<file path="src/rtl/iex_result_stage_pkg.sv">
// Shared definitions for the IEX result stage: default widths, skid-buffer state encoding
// and the layout of one buffered result entry.
`ifndef DATA_WIDTH
`define DATA_WIDTH 32
`endif

package iex_result_stage_pkg;

  localparam int DATA_WIDTH_DEFAULT     = `DATA_WIDTH;
  localparam int REG_ADDR_WIDTH_DEFAULT = 5;

  typedef enum logic [1:0] {
    BUF_EMPTY = 2'b00,
    BUF_ONE   = 2'b01,
    BUF_FULL  = 2'b10
  } buf_state_e;

  // One entry as stored in the skid buffer, packed as {data, rd_addr, wr_en}.
  typedef struct packed {
    logic [DATA_WIDTH_DEFAULT-1:0]     data;
    logic [REG_ADDR_WIDTH_DEFAULT-1:0] rd_addr;
    logic                              wr_en;
  } result_entry_t;

  function automatic int entry_width(input int data_w, input int addr_w);
    return data_w + addr_w + 1;
  endfunction

endpackage

</file>
<file path="src/rtl/iex_result_stage_skid_buf2.sv">
// iex_skid_buf2: generic 2-entry valid/ready buffer with synchronous flush.
// The ready output decodes registered state only, so there is no path from out_rdy to in_rdy.
module iex_skid_buf2
  import iex_result_stage_pkg::*;
#(
  parameter int W = 8
) (
  input  logic         clk,
  input  logic         rst_n,
  input  logic         flush,
  input  logic         in_vld,
  output logic         in_rdy,
  input  logic [W-1:0] in_data,
  output logic         out_vld,
  input  logic         out_rdy,
  output logic [W-1:0] out_data,
  output buf_state_e   state
);

  // Handshake: a transfer happens on a clock edge where vld and rdy are both high;
  // a producer holding vld keeps its data stable until that edge.
  logic [W-1:0] head_q;
  logic [W-1:0] tail_q;
  logic         push;
  logic         pop;

  assign in_rdy   = (state != BUF_FULL);
  assign out_vld  = (state != BUF_EMPTY);
  assign out_data = head_q;
  assign push     = in_vld & in_rdy;
  assign pop      = out_vld & out_rdy;

  always_ff @(posedge clk or negedge rst_n) begin
    if (!rst_n) begin
      state  <= BUF_EMPTY;
      head_q <= '0;
      tail_q <= '0;
    end else if (flush) begin
      state <= BUF_EMPTY;
    end else begin
      case (state)
        BUF_EMPTY: begin
          if (push) begin
            head_q <= in_data;
            state  <= BUF_ONE;
          end
        end
        BUF_ONE: begin
          if (push && pop) begin
            head_q <= in_data;
          end else if (push) begin
            tail_q <= in_data;
            state  <= BUF_FULL;
          end else if (pop) begin
            state  <= BUF_EMPTY;
          end
        end
        BUF_FULL: begin
          // The second entry becomes head; no push can land here since in_rdy is low.
          if (pop) begin
            head_q <= tail_q;
            state  <= BUF_ONE;
          end
        end
        default: state <= BUF_EMPTY;
      endcase
    end
  end

endmodule

</file>
<file path="src/rtl/iex_result_stage.sv">
// iex_result_stage: merges the ALU plane results, tags them with rd and buffers them for MEM.
// Optional macro IEX_RESULT_FWD_EN adds the operand-bypass outputs fwd_vld/fwd_rd_addr/fwd_data.
module iex_result_stage
  import iex_result_stage_pkg::*;
#(
  parameter int DATA_WIDTH     = DATA_WIDTH_DEFAULT,
  parameter int REG_ADDR_WIDTH = REG_ADDR_WIDTH_DEFAULT
) (
  input  logic                      clk,
  input  logic                      rst_n,
  input  logic                      iex_in_vld,
  output logic                      iex_in_rdy,
  input  logic [REG_ADDR_WIDTH-1:0] iex_rd_addr,
  input  logic                      iex_rd_wr_en,
  input  logic [DATA_WIDTH-1:0]     logic_plane_data_out,
  input  logic                      logic_plane_output_vld,
  input  logic [DATA_WIDTH-1:0]     arith_plane_data_out,
  input  logic                      arith_plane_output_vld,
  input  logic [DATA_WIDTH-1:0]     shift_plane_data_out,
  input  logic                      shift_plane_output_vld,
  input  logic                      flush,
  output logic                      mem_out_vld,
  input  logic                      mem_out_rdy,
  output logic [DATA_WIDTH-1:0]     mem_out_data,
  output logic [REG_ADDR_WIDTH-1:0] mem_out_rd_addr,
  output logic                      mem_out_rd_wr_en,
  output logic                      plane_sel_err,
  output buf_state_e                buf_state
`ifdef IEX_RESULT_FWD_EN
  ,
  output logic                      fwd_vld,
  output logic [REG_ADDR_WIDTH-1:0] fwd_rd_addr,
  output logic [DATA_WIDTH-1:0]     fwd_data
`endif
);

  localparam int ENTRY_W = entry_width(DATA_WIDTH, REG_ADDR_WIDTH);

  logic [DATA_WIDTH-1:0] merged;
  logic                  rd_wr_en;
  logic                  push;
  logic                  multi_vld;
  logic [ENTRY_W-1:0]    in_entry;
  logic [ENTRY_W-1:0]    head_entry;

  // Planes are expected to be one-hot; no plane valid yields 0 for non-ALU instructions.
  assign merged = (logic_plane_data_out & {DATA_WIDTH{logic_plane_output_vld}})
                | (arith_plane_data_out & {DATA_WIDTH{arith_plane_output_vld}})
                | (shift_plane_data_out & {DATA_WIDTH{shift_plane_output_vld}});

  // x0 is hard-wired zero, so a write to it is dropped at capture.
  assign rd_wr_en  = iex_rd_wr_en & (iex_rd_addr != '0);
  assign in_entry  = {merged, iex_rd_addr, rd_wr_en};
  assign push      = iex_in_vld & iex_in_rdy;
  assign multi_vld = (logic_plane_output_vld & arith_plane_output_vld)
                   | (logic_plane_output_vld & shift_plane_output_vld)
                   | (arith_plane_output_vld & shift_plane_output_vld);

  iex_skid_buf2 #(
    .W(ENTRY_W)
  ) u_skid (
    .clk      (clk),
    .rst_n    (rst_n),
    .flush    (flush),
    .in_vld   (iex_in_vld),
    .in_rdy   (iex_in_rdy),
    .in_data  (in_entry),
    .out_vld  (mem_out_vld),
    .out_rdy  (mem_out_rdy),
    .out_data (head_entry),
    .state    (buf_state)
  );

  assign {mem_out_data, mem_out_rd_addr, mem_out_rd_wr_en} = head_entry;

  // Sticky until reset; a flush does not hide a plane-select fault.
  always_ff @(posedge clk or negedge rst_n) begin
    if (!rst_n) begin
      plane_sel_err <= 1'b0;
    end else if (push && multi_vld) begin
      plane_sel_err <= 1'b1;
    end
  end

`ifdef IEX_RESULT_FWD_EN
  assign fwd_vld     = mem_out_vld & mem_out_rd_wr_en;
  assign fwd_rd_addr = mem_out_rd_addr;
  assign fwd_data    = mem_out_data;
`endif

endmodule

</file>
<file path="config.mk">
export PLATFORM = ihp-sg13g2
export DESIGN_NAME = iex_result_stage
export DESIGN_NICKNAME = d
export VERILOG_FILES = /design/src/rtl/iex_result_stage_pkg.sv /design/src/rtl/iex_result_stage_skid_buf2.sv /design/src/rtl/iex_result_stage.sv
export SDC_FILE = /design/constraint.sdc
export NUM_CORES = 1
export LEC_CHECK = 0
export ABC_AREA = 1
export BUFFER_PORTS_ARGS = -buffer_cell sg13g2_buf_2
export CORE_MARGIN = 30
export CORE_UTILIZATION = 30
export DETAILED_ROUTE_END_ITERATION = 16
export GPL_TIMING_DRIVEN = 0
export HOLD_SLACK_MARGIN = 0.08
export SYNTH_ARGS = -nofsm -noshare
export SYNTH_HDL_FRONTEND = slang
export SYNTH_SLANG_ARGS = --single-unit
</file>
<file path="constraint.sdc">
create_clock -name clk -period 1.7 [get_ports clk]
set_input_delay 0.085 -clock clk [delete_from_list [all_inputs] [get_ports clk]]
set_output_delay 0.085 -clock clk [all_outputs]
set_load 0.1 [all_outputs]
</file>
<file path="ihp-sg13g2_excerpts/config.mk">
# Some lines of ihp-sg13g2/config.mk
# The design's config.mk overrides what is set with ?=.
export DONT_USE_CELLS += \
sg13g2_lgcp_1 \
sg13g2_sighold \
sg13g2_slgcp_1 \
sg13g2_dfrbp_2
export MIN_ROUTING_LAYER    ?= Metal2
export MAX_ROUTING_LAYER    ?= Metal5
</file>
<file path="ihp-sg13g2_excerpts/tech.lef">
# Some lines of ihp-sg13g2/lef/sg13g2_tech.lef
LAYER Metal1
  TYPE ROUTING ;
  DIRECTION HORIZONTAL ;
  PITCH 0.42 ;
  WIDTH 0.16 ;
END Metal1
LAYER Metal2
  TYPE ROUTING ;
  DIRECTION VERTICAL ;
  PITCH 0.48 ;
  WIDTH 0.20 ;
END Metal2
LAYER Metal3
  TYPE ROUTING ;
  DIRECTION HORIZONTAL ;
  PITCH 0.42 ;
  WIDTH 0.20 ;
END Metal3
LAYER Metal4
  TYPE ROUTING ;
  DIRECTION VERTICAL ;
  PITCH 0.48 ;
  WIDTH 0.20 ;
END Metal4
LAYER Metal5
  TYPE ROUTING ;
  DIRECTION HORIZONTAL ;
  PITCH 0.42 ;
  WIDTH 0.20 ;
END Metal5
# Some lines of ihp-sg13g2/lef/sg13g2_stdcell.lef
SITE CoreSite
  CLASS CORE ;
  SIZE 0.48 BY 3.78 ;
END CoreSite
</file>
<file path="ihp-sg13g2_excerpts/setRC.tcl">
# Some lines of ihp-sg13g2/setRC.tcl
# kohm/um and pF/um, for estimates until the routed wires are extracted.
set_layer_rc -layer Metal2 -resistance 2.53519E-03 -capacitance 1.69121E-04
set_layer_rc -layer Metal3 -resistance 1.54329E-03 -capacitance 1.82832E-04
set_layer_rc -layer Metal4 -resistance 6.31424E-04 -capacitance 1.66454E-04
set_layer_rc -layer Metal5 -resistance 6.84051E-04 -capacitance 8.57431E-05
set_wire_rc -signal -resistance 2.07259E-03 -capacitance 1.73072E-04
set_wire_rc -clock -resistance 2.48603E-03 -capacitance 1.44812E-04
</file>
<file path="ihp-sg13g2_excerpts/cells.lib">
/* An excerpt, not the whole library; the values are those that the flow read. It holds, for a
   selection of cell families, the type with the most instances after synthesis (run 1). It also
   covers part of the worst setup path after synthesis (run 1). Delay tables are given for some arcs
   of that path, cut to the rows and columns near its slews and loads. The other tables are samples,
   cut to their first index points. Other cells, attributes and tables are omitted. */
/* ihp-sg13g2/lib/sg13g2_stdcell_typ_1p20V_25C.lib */
library (sg13g2_stdcell_typ_1p20V_25C) {
  delay_model : table_lookup;
  capacitive_load_unit (1,pf);
  leakage_power_unit : "1pW";
  time_unit : "1ns";
  voltage_unit : "1V";
  nom_temperature : 25;
  nom_voltage : 1.2;
  operating_conditions (sg13g2_stdcell_typ_1p20V_25C) {
    process : 1;
    temperature : 25;
    voltage : 1.2;
  }
  power_lut_template (POWER_7x7ds1) {
    variable_1 : input_transition_time;
    variable_2 : total_output_net_capacitance;
  }
  lu_table_template (TIMING_DELAY_7x7ds1) {
    variable_1 : input_net_transition;
    variable_2 : total_output_net_capacitance;
  }
  power_lut_template (passive_POWER_7x1ds1) {
    variable_1 : input_transition_time;
  }
  cell (sg13g2_a21oi_1) {
    area : 9.072;
    cell_leakage_power : 114.477;
    pin (Y) {
      direction : "output";
      function : "!((A1*A2)+B1)";
    }
    pin (A1) {
      direction : "input";
      capacitance : 0.00301392;
      rise_capacitance : 0.00298592;
      fall_capacitance : 0.00304192;
    }
    pin (A2) {
      direction : "input";
      capacitance : 0.00304949;
      rise_capacitance : 0.00309582;
      fall_capacitance : 0.00300316;
    }
    pin (B1) {
      direction : "input";
      capacitance : 0.00287829;
      rise_capacitance : 0.0029488;
      fall_capacitance : 0.00280779;
    }
  }
  cell (sg13g2_buf_2) {
    area : 9.072;
    pin (X) {
      direction : "output";
      function : "A";
      timing () {
        related_pin : "A";
        timing_sense : positive_unate;
        timing_type : combinational;
        cell_rise (TIMING_DELAY_7x7ds1) {
          index_1 ("0.0186, 0.0966");
          index_2 ("0.078, 0.1296, 0.216");
          values ( \
            "0.169967, 0.241918, 0.362315", \
            "0.20844, 0.280341, 0.400506" \
          );
        }
      }
    }
    pin (A) {
      direction : "input";
      capacitance : 0.00261926;
      rise_capacitance : 0.002663;
      fall_capacitance : 0.00257552;
    }
  }
  cell (sg13g2_dfrbpq_1) {
    area : 48.9888;
    cell_leakage_power : 510.516;
    pin (Q) {
      direction : "output";
      function : "IQ";
      timing () {
        related_pin : "CLK";
        timing_sense : non_unate;
        timing_type : rising_edge;
        cell_rise (TIMING_DELAY_7x7ds1) {
          index_1 ("0.0186, 0.0966, 0.174");
          index_2 ("0.0648, 0.108, 0.18, 0.3");
          values ( \
            "0.336742, 0.456284, 0.655461, 0.98727", \
            "0.374646, 0.494267, 0.693571, 1.02603", \
            "0.400172, 0.519756, 0.718981, 1.05283" \
          );
        }
      }
    }
    pin (CLK) {
      direction : "input";
      capacitance : 0.00276968;
      rise_capacitance : 0.00296935;
      fall_capacitance : 0.00253673;
      internal_power () {
        rise_power (passive_POWER_7x1ds1) {
          index_1 ("0.0186, 0.0966, 0.174");
          values ( \
            "0.0110468, 0.0106605, 0.0106869" \
          );
        }
      }
    }
    pin (D) {
      direction : "input";
      capacitance : 0.00141962;
      rise_capacitance : 0.00140953;
      fall_capacitance : 0.00142972;
    }
    pin (RESET_B) {
      direction : "input";
      capacitance : 0.00508666;
      rise_capacitance : 0.00509659;
      fall_capacitance : 0.00507838;
    }
    ff (IQ,IQN) {
      clear : "RESET_B'";
      clocked_on : "CLK";
      next_state : "D";
    }
  }
  cell (sg13g2_inv_1) {
    area : 5.4432;
    cell_leakage_power : 63.0032;
    pin (Y) {
      direction : "output";
      function : "!(A)";
    }
    pin (A) {
      direction : "input";
      capacitance : 0.00286745;
      rise_capacitance : 0.0029192;
      fall_capacitance : 0.00281571;
    }
  }
  cell (sg13g2_inv_8) {
    area : 18.144;
    pin (Y) {
      direction : "output";
      function : "!(A)";
      timing () {
        related_pin : "A";
        timing_sense : negative_unate;
        timing_type : combinational;
        cell_rise (TIMING_DELAY_7x7ds1) {
          index_1 ("0.0186, 0.0966");
          index_2 ("0.001, 0.1872");
          values ( \
            "0.0163317, 0.0846279", \
            "0.0300496, 0.127015" \
          );
        }
      }
    }
    pin (A) {
      direction : "input";
      capacitance : 0.0224507;
      rise_capacitance : 0.0228521;
      fall_capacitance : 0.0220493;
    }
  }
  cell (sg13g2_nand2_1) {
    area : 7.2576;
    cell_leakage_power : 81.2456;
    pin (Y) {
      direction : "output";
      function : "!(A*B)";
      timing () {
        related_pin : "A";
        timing_sense : negative_unate;
        timing_type : combinational;
        cell_rise (TIMING_DELAY_7x7ds1) {
          index_1 ("0.0186, 0.0966");
          index_2 ("0.001, 0.0234");
          values ( \
            "0.022718, 0.0868603", \
            "0.0437056, 0.129513" \
          );
        }
      }
      internal_power () {
        related_pin : "B";
        rise_power (POWER_7x7ds1) {
          index_1 ("0.0186, 0.0966, 0.174");
          index_2 ("0.001, 0.0234, 0.039");
          values ( \
            "0.00191815, 0.00206323, 0.00203896", \
            "0.00176814, 0.00192937, 0.00193448", \
            "0.00188254, 0.00186873, 0.00190522" \
          );
        }
      }
    }
    pin (A) {
      direction : "input";
      capacitance : 0.00288593;
      rise_capacitance : 0.00292764;
      fall_capacitance : 0.00284422;
    }
    pin (B) {
      direction : "input";
      capacitance : 0.00297812;
      rise_capacitance : 0.00309603;
      fall_capacitance : 0.0028602;
    }
  }
  cell (sg13g2_nor2_1) {
    area : 7.2576;
    cell_leakage_power : 82.9235;
    pin (Y) {
      direction : "output";
      function : "!(A+B)";
    }
    pin (A) {
      direction : "input";
      capacitance : 0.00304068;
      rise_capacitance : 0.00301218;
      fall_capacitance : 0.00306918;
    }
    pin (B) {
      direction : "input";
      capacitance : 0.00291906;
      rise_capacitance : 0.00299277;
      fall_capacitance : 0.00284534;
    }
  }
}
</file>
Use of the excerpt's cells after synthesis (run 1)
- cells by type (cell type ; number ; area of all instances (µm²)):
    nand2_1 ; 281 ; 2039.4
    dfrbpq_1 ; 79 ; 3870.1
    nor2_1 ; 41 ; 297.6
    inv_1 ; 41 ; 223.2
    a21oi_1 ; 39 ; 353.8
    buf_2 ; 18 ; 163.3
    inv_8 ; 2 ; 36.3
    other types (11) ; 112 ; 1373.5
    total ; 613 ; 8357.1

Worst setup path after synthesis (run 1), arc by arc
OpenSTA, ideal clock, no wires.
- kind: reg-to-reg
- launch clock arrival: 0.0000 ns
- arcs (cell type ; arc ; edge in and out ; input slew (ns) ; fanout ; load (pF) ; arc delay (ns) ; output arrival (ns)):
    dfrbpq_1 ; CLK to Q ; rise to rise ; 0.0000 ; 2 ; 0.1087 ; 0.4492 ; 0.4492
    buf_8 ; A to X ; rise to rise ; 0.4451 ; 7 ; 0.0272 ; 0.1839 ; 0.6331
    nor2_2 ; A to Y ; rise to fall ; 0.0454 ; 1 ; 0.0084 ; 0.0431 ; 0.6762
    buf_8 ; A to X ; fall to fall ; 0.0323 ; 9 ; 0.0438 ; 0.0847 ; 0.7609
    inv_8 ; A to Y ; fall to rise ; 0.0322 ; 8 ; 0.0261 ; 0.0286 ; 0.7895
    buf_2 ; A to X ; rise to rise ; 0.0233 ; 10 ; 0.1279 ; 0.2418 ; 1.0313
    nand2_1 ; B to Y ; rise to fall ; 0.2679 ; 1 ; 0.0028 ; 0.0968 ; 1.1281
    nand2_1 ; A to Y ; fall to rise ; 0.0592 ; 1 ; 0.0057 ; 0.0494 ; 1.1775
    nand2_2 ; A to Y ; rise to fall ; 0.0410 ; 1 ; 0.0028 ; 0.0381 ; 1.2156
    nand2_1 ; A to Y ; fall to rise ; 0.0258 ; 1 ; 0.0014 ; 0.0259 ; 1.2414
- data arrival time: 1.2414 ns
- data required time: 1.5806 ns
- setup slack: 0.3392 ns

==> results.md, run 1 <==
* Final Hold Viols at 0
* R2R Path Start: u_skid.state[1]$_DFFE_PN0P_
* Hold Crit Start: arith_plane_data_out[13]
* CTS max path bufs at 2
* Required time of the critical path at 1880 ps
* Min Tclk post-route at 1560 ps
* Seq/Total Area, Yosys at 0.463
* CTS tree: built
* N_diodes at 0
* Setup repair bufs after CTS at 0
* Place WS at -221 ps
* Worst Hold End: u_skid.tail_q[19]$_DFFE_PN0P_
* Maximum vdd drop at 0.0108 V
* Tap cells at 0
* Worst Path Max Fanout at 8
* Placer congestion estimate at 0.579
* Port Buf Inserts at 149
* CTS root buffer: buf_8
* Post-synthesis cell count at 613
* Layout Nets at 982
* Clock sink count at 79
* R2R depth at 14
* Grt total ovfl at 0
* Setup slack, reg-to-reg at 140 ps
* Area contributors post-synth: dfrbpq_1 (46%), nand2_1 (24%), nand2_2 (4.3%)
* Total Power at 7.88 mW
* Largest net degree at the start of global routing at 17
* Worst setup path class: flop to flop
* Core Footprint at 0.0277 sq mm
* CP top delay family: buffers and inverters
* Hold WC Path Type: primary input to flop
* Synth warn at 1
* Post-route setup slack at 143 ps
* Synth top area share at 0.463
* Mapped Area at 0.00836 sq mm
* Global-route usage over all layers at 0.0654
* Vias at 4551
* Post-DP HPWL at 19.8 mm
* CTS H-tree depth at 4
* Placement Cell Area at 0.0101 sq mm
* Slowest-stage cell, CP: dfrbpq_1
* Chip height at 227 um
* Clock-pin slew on the worst setup and hold paths at 30 ps
* Worst hold margin at 87.9 ps
* Mean Syn Cell Area at 13.6 sq um
* Commonest cells after routing, fill and taps aside: nand2_1 (281), buf_2 (170), dfrbpq_1 (79)
* Die area at 0.0515 sq mm
* Vias per cell at 5.23
* Max Clock Skew at 10.6 ps
* Seq cells post-synth at 79
* CTS Buf Count at 17
* Width of the die at 227 um
* Buf/Inv on CP at 9
* First-pass GRT wire length at 36.5 mm
* Antenna Violating Nets Remaining at 0
* Largest stage delay on the critical path at 250 ps
* Initial Utilization at 0.302
* Biggest area consumer among synthesized cells: dfrbpq_1
* P_leak at 1090 nW
* Share of layout cells above drive strength 1 at 0.284
* DRT Metal2 WL at 13.3 mm
* Initial DRC count at 150
* Residual DRC count at 0
* P per Cell Area at 682 mW/mm^2
* DR pass1 iterations at 4
* Most common cell after layout, fill and taps aside: nand2_1
* Area grow syn2layout at 38.1%
* Cells on Worst Hold Path at 5
* Worst-path cell chain: inv_2 > nor2_2 > buf_8 > buf_2 > inv_8 > nand2_2 > nand2_2 > buf_8 > buf_2 > inv_8 > buf_16 > buf_2 > nand2_2 > nand2_1
* Max_slew headroom at 0.883
* Least-Margin Pin Slew at 293 ps
* Syn nets at 723
* Fmax at 642 MHz
* RSZ-0062 raised after global routing: false
* Kind of launch point of the worst setup path: flop
* Max-fanout violation count at 1
* WL Metal4 at 229 um
* Num ports at 153
* Routed wire length at 25.0 mm
* Post-route core utilization at 0.417
* Final critical-path share of the clock period at 0.916
* Wire per inst at 28.7 um
* Final Max Tran Viols at 0
* DR WL Metal3 at 11.5 mm
* Final Cell Area at 0.0115 sq mm
* Arrival time at the worst endpoint at 1730 ps
* Row count at 44
* Clk Latency, worst-skew pair at 300 ps
* Vias in the first global route at 4940
* Reg2reg end: u_skid.out_data[12]$_DFFE_PN0P_
* Final setup viols at 0
* Max-cap violation count at 0
* Critical path origin: u_skid.state[1]$_DFFE_PN0P_
* Status: finished, violations left
* Post-synth cell types at 18
* Initial antenna violation count at 0
* CP Capture Type: flop
* Failing checks: max-fanout violations
-- kinds of logic after synthesis --
logic type | synth area share
flip-flops | 0.463
buffers and inverters | 0.108
AO/OA/AOI/OAI | 0.0575
AND/OR/NAND/NOR | 0.371
-- metrics by stage --
step	TNS (ps)	cells
2_1_floorplan	0	613
3_3_place_gp	0	762
3_5_place_dp	-4550	809
4_1_cts	0	871
5_1_grt	0	871
6_report	0	871
-- worst max path at each step --
stage                                                 end  slack [ps]  depth (start not counted)
after CTS                 u_skid.out_data[37]$_DFFE_PN0P_           6                         14
after global routing      u_skid.out_data[13]$_DFFE_PN0P_           6                         14
final                     u_skid.out_data[12]$_DFFE_PN0P_         140                         14
after global placement     u_skid.out_data[5]$_DFFE_PN0P_         270                          1
after detailed placement  u_skid.out_data[37]$_DFFE_PN0P_        -220                         14
after floorplan           u_skid.out_data[30]$_DFFE_PN0P_         340                          9
-- synth_stat cells (all sizes together) --
| library cell | n |
|---|---|
| nand2b | 2 |
| nand2 | 314 |
| nand3 | 35 |
| nor2 | 44 |
| a21oi | 39 |
| buf | 38 |
| o21ai | 14 |
| dfrbpq | 79 |
| nor2b | 4 |
| inv | 44 |
-- sequential cells by signal, indices dropped and copies added, names as in the netlist --
name	flops
plane_sel_err	1
u_skid.tail_q	38
u_skid.state	2
u_skid.out_data	38
-- report_power, final --
part           switching [mW]  total [mW]  internal [mW]
sequential              0.197        3.56           3.36
clock                   0.636        2.05           1.41
combinational            1.62        2.27          0.658
total                    2.45        7.88           5.43
-- per-layer routing --
layer   global-route usage  share of wire
Metal5                   0              0
Metal3               0.109           0.46
Metal2               0.157           0.53
Metal4                   0         0.0091
-- final cells by class --
type,count,area [sq um]
plain buffers,38,639
clock buffers,17,749
clock inverters,1,5.44
fillers,1770,16200
inverters,44,267
multi-input cells,452,3580
flip-flops and latches,79,3870
repair buffers,240,2430
-- worst register-to-register path, delay by kind of cell, from the launching register on --
kind	cells	stage delay, ps
simple gates	5	290
flops	1	250
buf+inv	9	900
-- repair_timing --
item	4_1_cts	5_1_grt
setup endpoints to repair	31	30
hold buffers	44	0
resized for setup	5	2
hold endpoints to repair	35	0
(Power assumes the default switching activity.)
==> inputs of run 2 (changes only) <==
BUFFER_PORTS_ARGS = -buffer_cell sg13g2_buf_1   (was -buffer_cell sg13g2_buf_2)
==> results.md, run 2 (synthesis results as in run 1) <==
* Place WS at -228 ps (-7.12 ps)
* Core Footprint at 0.0277 sq mm (unchanged)
* Buf/Inv on CP at 7 (-2)
* Max_slew headroom at 0.820 (-0.0633)
* Most common cell after layout, fill and taps aside: nand2_1
* Wire per inst at 27.9 um (-2.8%)
* CTS root buffer: buf_8
* First-pass GRT wire length at 35.2 mm (-3.5%)
* Clk Latency, worst-skew pair at 300 ps (about the same)
* Largest stage delay on the critical path at 280 ps (+30 ps)
* Initial Utilization at 0.302 (unchanged)
* Clock sink count at 79 (unchanged)
* Status: finished, violations left
* CTS max path bufs at 2 (unchanged)
* Residual DRC count at 0 (unchanged)
* Slowest-stage cell, CP: buf_2
* Die area at 0.0515 sq mm (unchanged)
* Antenna Violating Nets Remaining at 0 (unchanged)
* Port Buf Inserts at 149 (unchanged)
* Routed wire length at 24.3 mm (-2.8%)
* Worst Path Max Fanout at 8 (unchanged)
* RSZ-0062 raised after global routing: false
* Global-route usage over all layers at 0.0635 (-0.00190)
* Final Hold Viols at 0 (unchanged)
* Maximum vdd drop at 0.0125 V (+16%)
* Reg2reg end: u_skid.out_data[28]$_DFFE_PN0P_
* Setup repair bufs after CTS at 0 (unchanged)
* Placer congestion estimate at 0.578 (-0.21%)
* Most used cell, CP: buf_2
* R2R Path Start: u_skid.state[1]$_DFFE_PN0P_
* Share of layout cells above drive strength 1 at 0.114 (-0.170)
* P_leak at 1100 nW (+0.88%)
* N_diodes at 0 (unchanged)
* Fillers at 1770 (unchanged)
* Max-fanout violation count at 1 (unchanged)
* Vias at 4531 (-0.44%)
* Initial antenna violation count at 0 (unchanged)
* Seq. cell area at 0.00387 sq mm (unchanged)
* Max-cap violation count at 0 (unchanged)
* Final setup viols at 0 (unchanged)
* Fmax at 634 MHz (-1.3%)
* Row count at 44 (unchanged)
* Worst-path cell chain: buf_8 > nor2_2 > buf_8 > buf_2 > inv_8 > buf_2 > buf_1 > buf_2
* Setup crit end: iex_in_rdy
* Initial DRC count at 149 (-0.67%)
* Commonest cells after routing, fill and taps aside: nand2_1 (281), buf_1 (191), dfrbpq_1 (79)
* Final Max Tran Viols at 0 (unchanged)
* CP Capture Type: output port
* Clock-pin slew on the worst setup and hold paths at 30 ps (about the same)
* Final critical-path share of the clock period at 0.928 (+0.0118)
* Grt total ovfl at 0 (unchanged)
* Arrival time at the worst endpoint at 1490 ps (-240 ps)
* Least-Margin Pin Slew at 452 ps (+159 ps)
* Post-route setup slack at 123 ps (-20.1 ps)
* Min Tclk post-route at 1580 ps (+20.1 ps)
* Hold WC Path Type: primary input to flop
* DR pass1 iterations at 4 (unchanged)
* CTS H-tree depth at 4 (unchanged)
* CTS tree: built
* Largest net degree at the start of global routing at 17 (unchanged)
* Tap cells at 0 (unchanged)
* Vias in the first global route at 4807 (-2.7%)
* Vias per cell at 5.20 (-0.44%)
* Required time of the critical path at 1620 ps (-260 ps)
* Post-DP HPWL at 19.6 mm (-0.99%)
* Setup slack, reg-to-reg at 140 ps (about the same)
* Failing checks: max-fanout violations
* Num ports at 153 (unchanged)
* Kind of launch point of the worst setup path: flop
* R2R depth at 14 (unchanged)
* Width of the die at 227 um (unchanged)
* Area of the multi-input gates at 0.00358 sq mm (unchanged)
* Critical path origin: u_skid.state[0]$_DFFE_PN0P_
* Area grow syn2layout at 34.8%
* Layout Nets at 982 (unchanged)
* Max Clock Skew at 1.99 ps (-8.65 ps)
* Worst path depth at 8 (-6)
* CP top delay family: buffers and inverters
* CTS Buf Count at 17 (unchanged)
* Chip height at 227 um (unchanged)
* Worst setup path class: flop to output port
* P per Cell Area at 690 mW/mm^2 (+1.0%)
* Total Power at 7.77 mW (-1.4%)
[run 2: cell types whose count changed in the layout (fill, tap and decap cells not counted)]
cell,delta
buf_4,-2
buf_1,+148
buf_2,-146
[run 2: stage by stage]
step | cells | area [sq um] | hold WS (ps) | TNS (ps) | util
6_report | 871 | 11300 | 83.6 | 0 | 0.407
5_1_grt | 871 | 11300 | 86.2 | 0 | 0.407
4_1_cts | 871 | 11300 | 80.1 | 0 | 0.407
3_5_place_dp | 809 | 9780 | 273 | -4900 | 0.353
3_3_place_gp | 762 | 9440 | 269 | -50180 | 0.341
2_1_floorplan | 613 | 8360 | 182 | 0 | -
[run 2: worst min path at each step]
| stage | start | endpoint | slack, ps | cells after the start |
|---|---|---|---|---|
| 6_report | logic_plane_data_out[9] | u_skid.tail_q[15]$_DFFE_PN0P_ | 80 | 5 |
| 3_5_place_dp | plane_sel_err$_DFFE_PN0P_ | plane_sel_err$_DFFE_PN0P_ | 270 | 2 |
| 2_1_floorplan | rst_n | plane_sel_err$_DFFE_PN0P_ | 180 | 0 |
| 3_3_place_gp | plane_sel_err$_DFFE_PN0P_ | plane_sel_err$_DFFE_PN0P_ | 270 | 2 |
| 5_1_grt | arith_plane_data_out[6] | u_skid.tail_q[12]$_DFFE_PN0P_ | 90 | 5 |
| 4_1_cts | arith_plane_data_out[8] | u_skid.tail_q[14]$_DFFE_PN0P_ | 80 | 5 |
[run 2: cell type report]
type | count | area share
flip-flops and latches | 79 | 0.344
plain buffers | 38 | 0.0567
multi-input cells | 452 | 0.318
clock buffers | 17 | 0.0665
clock inverters | 1 | 0.000483
inverters | 44 | 0.0237
repair buffers | 240 | 0.191
[run 2: tightest hold or removal path: stages]
cell     delay [ps]
buf_1            50
nand2_1          50
nand3_1          60
nor2_1           40
a21oi_1          40
[run 2: report_power, final]
group	switching [mW]	internal [mW]	total (mW)
sequential	0.195	3.36	3.56
combinational	1.61	0.566	2.18
clock	0.626	1.41	2.04
[run 2: repair_timing]
action | CTS | global route
endpoints found under the setup margin | 29 | 8
gates resized for setup | 5 | 1
hold buffers | 44 | 0
hold endpoints to repair | 34 | 0
[run 2: metal layers]
metal	up-vias	wire, um	track usage	part of all wire
Metal3	60	11400	0.109	0.47
Metal5	-	4	0	0.00016
Metal2	2007	12700	0.149	0.52
Metal1	2462	-	-	-
Metal4	2	237	0	0.0097
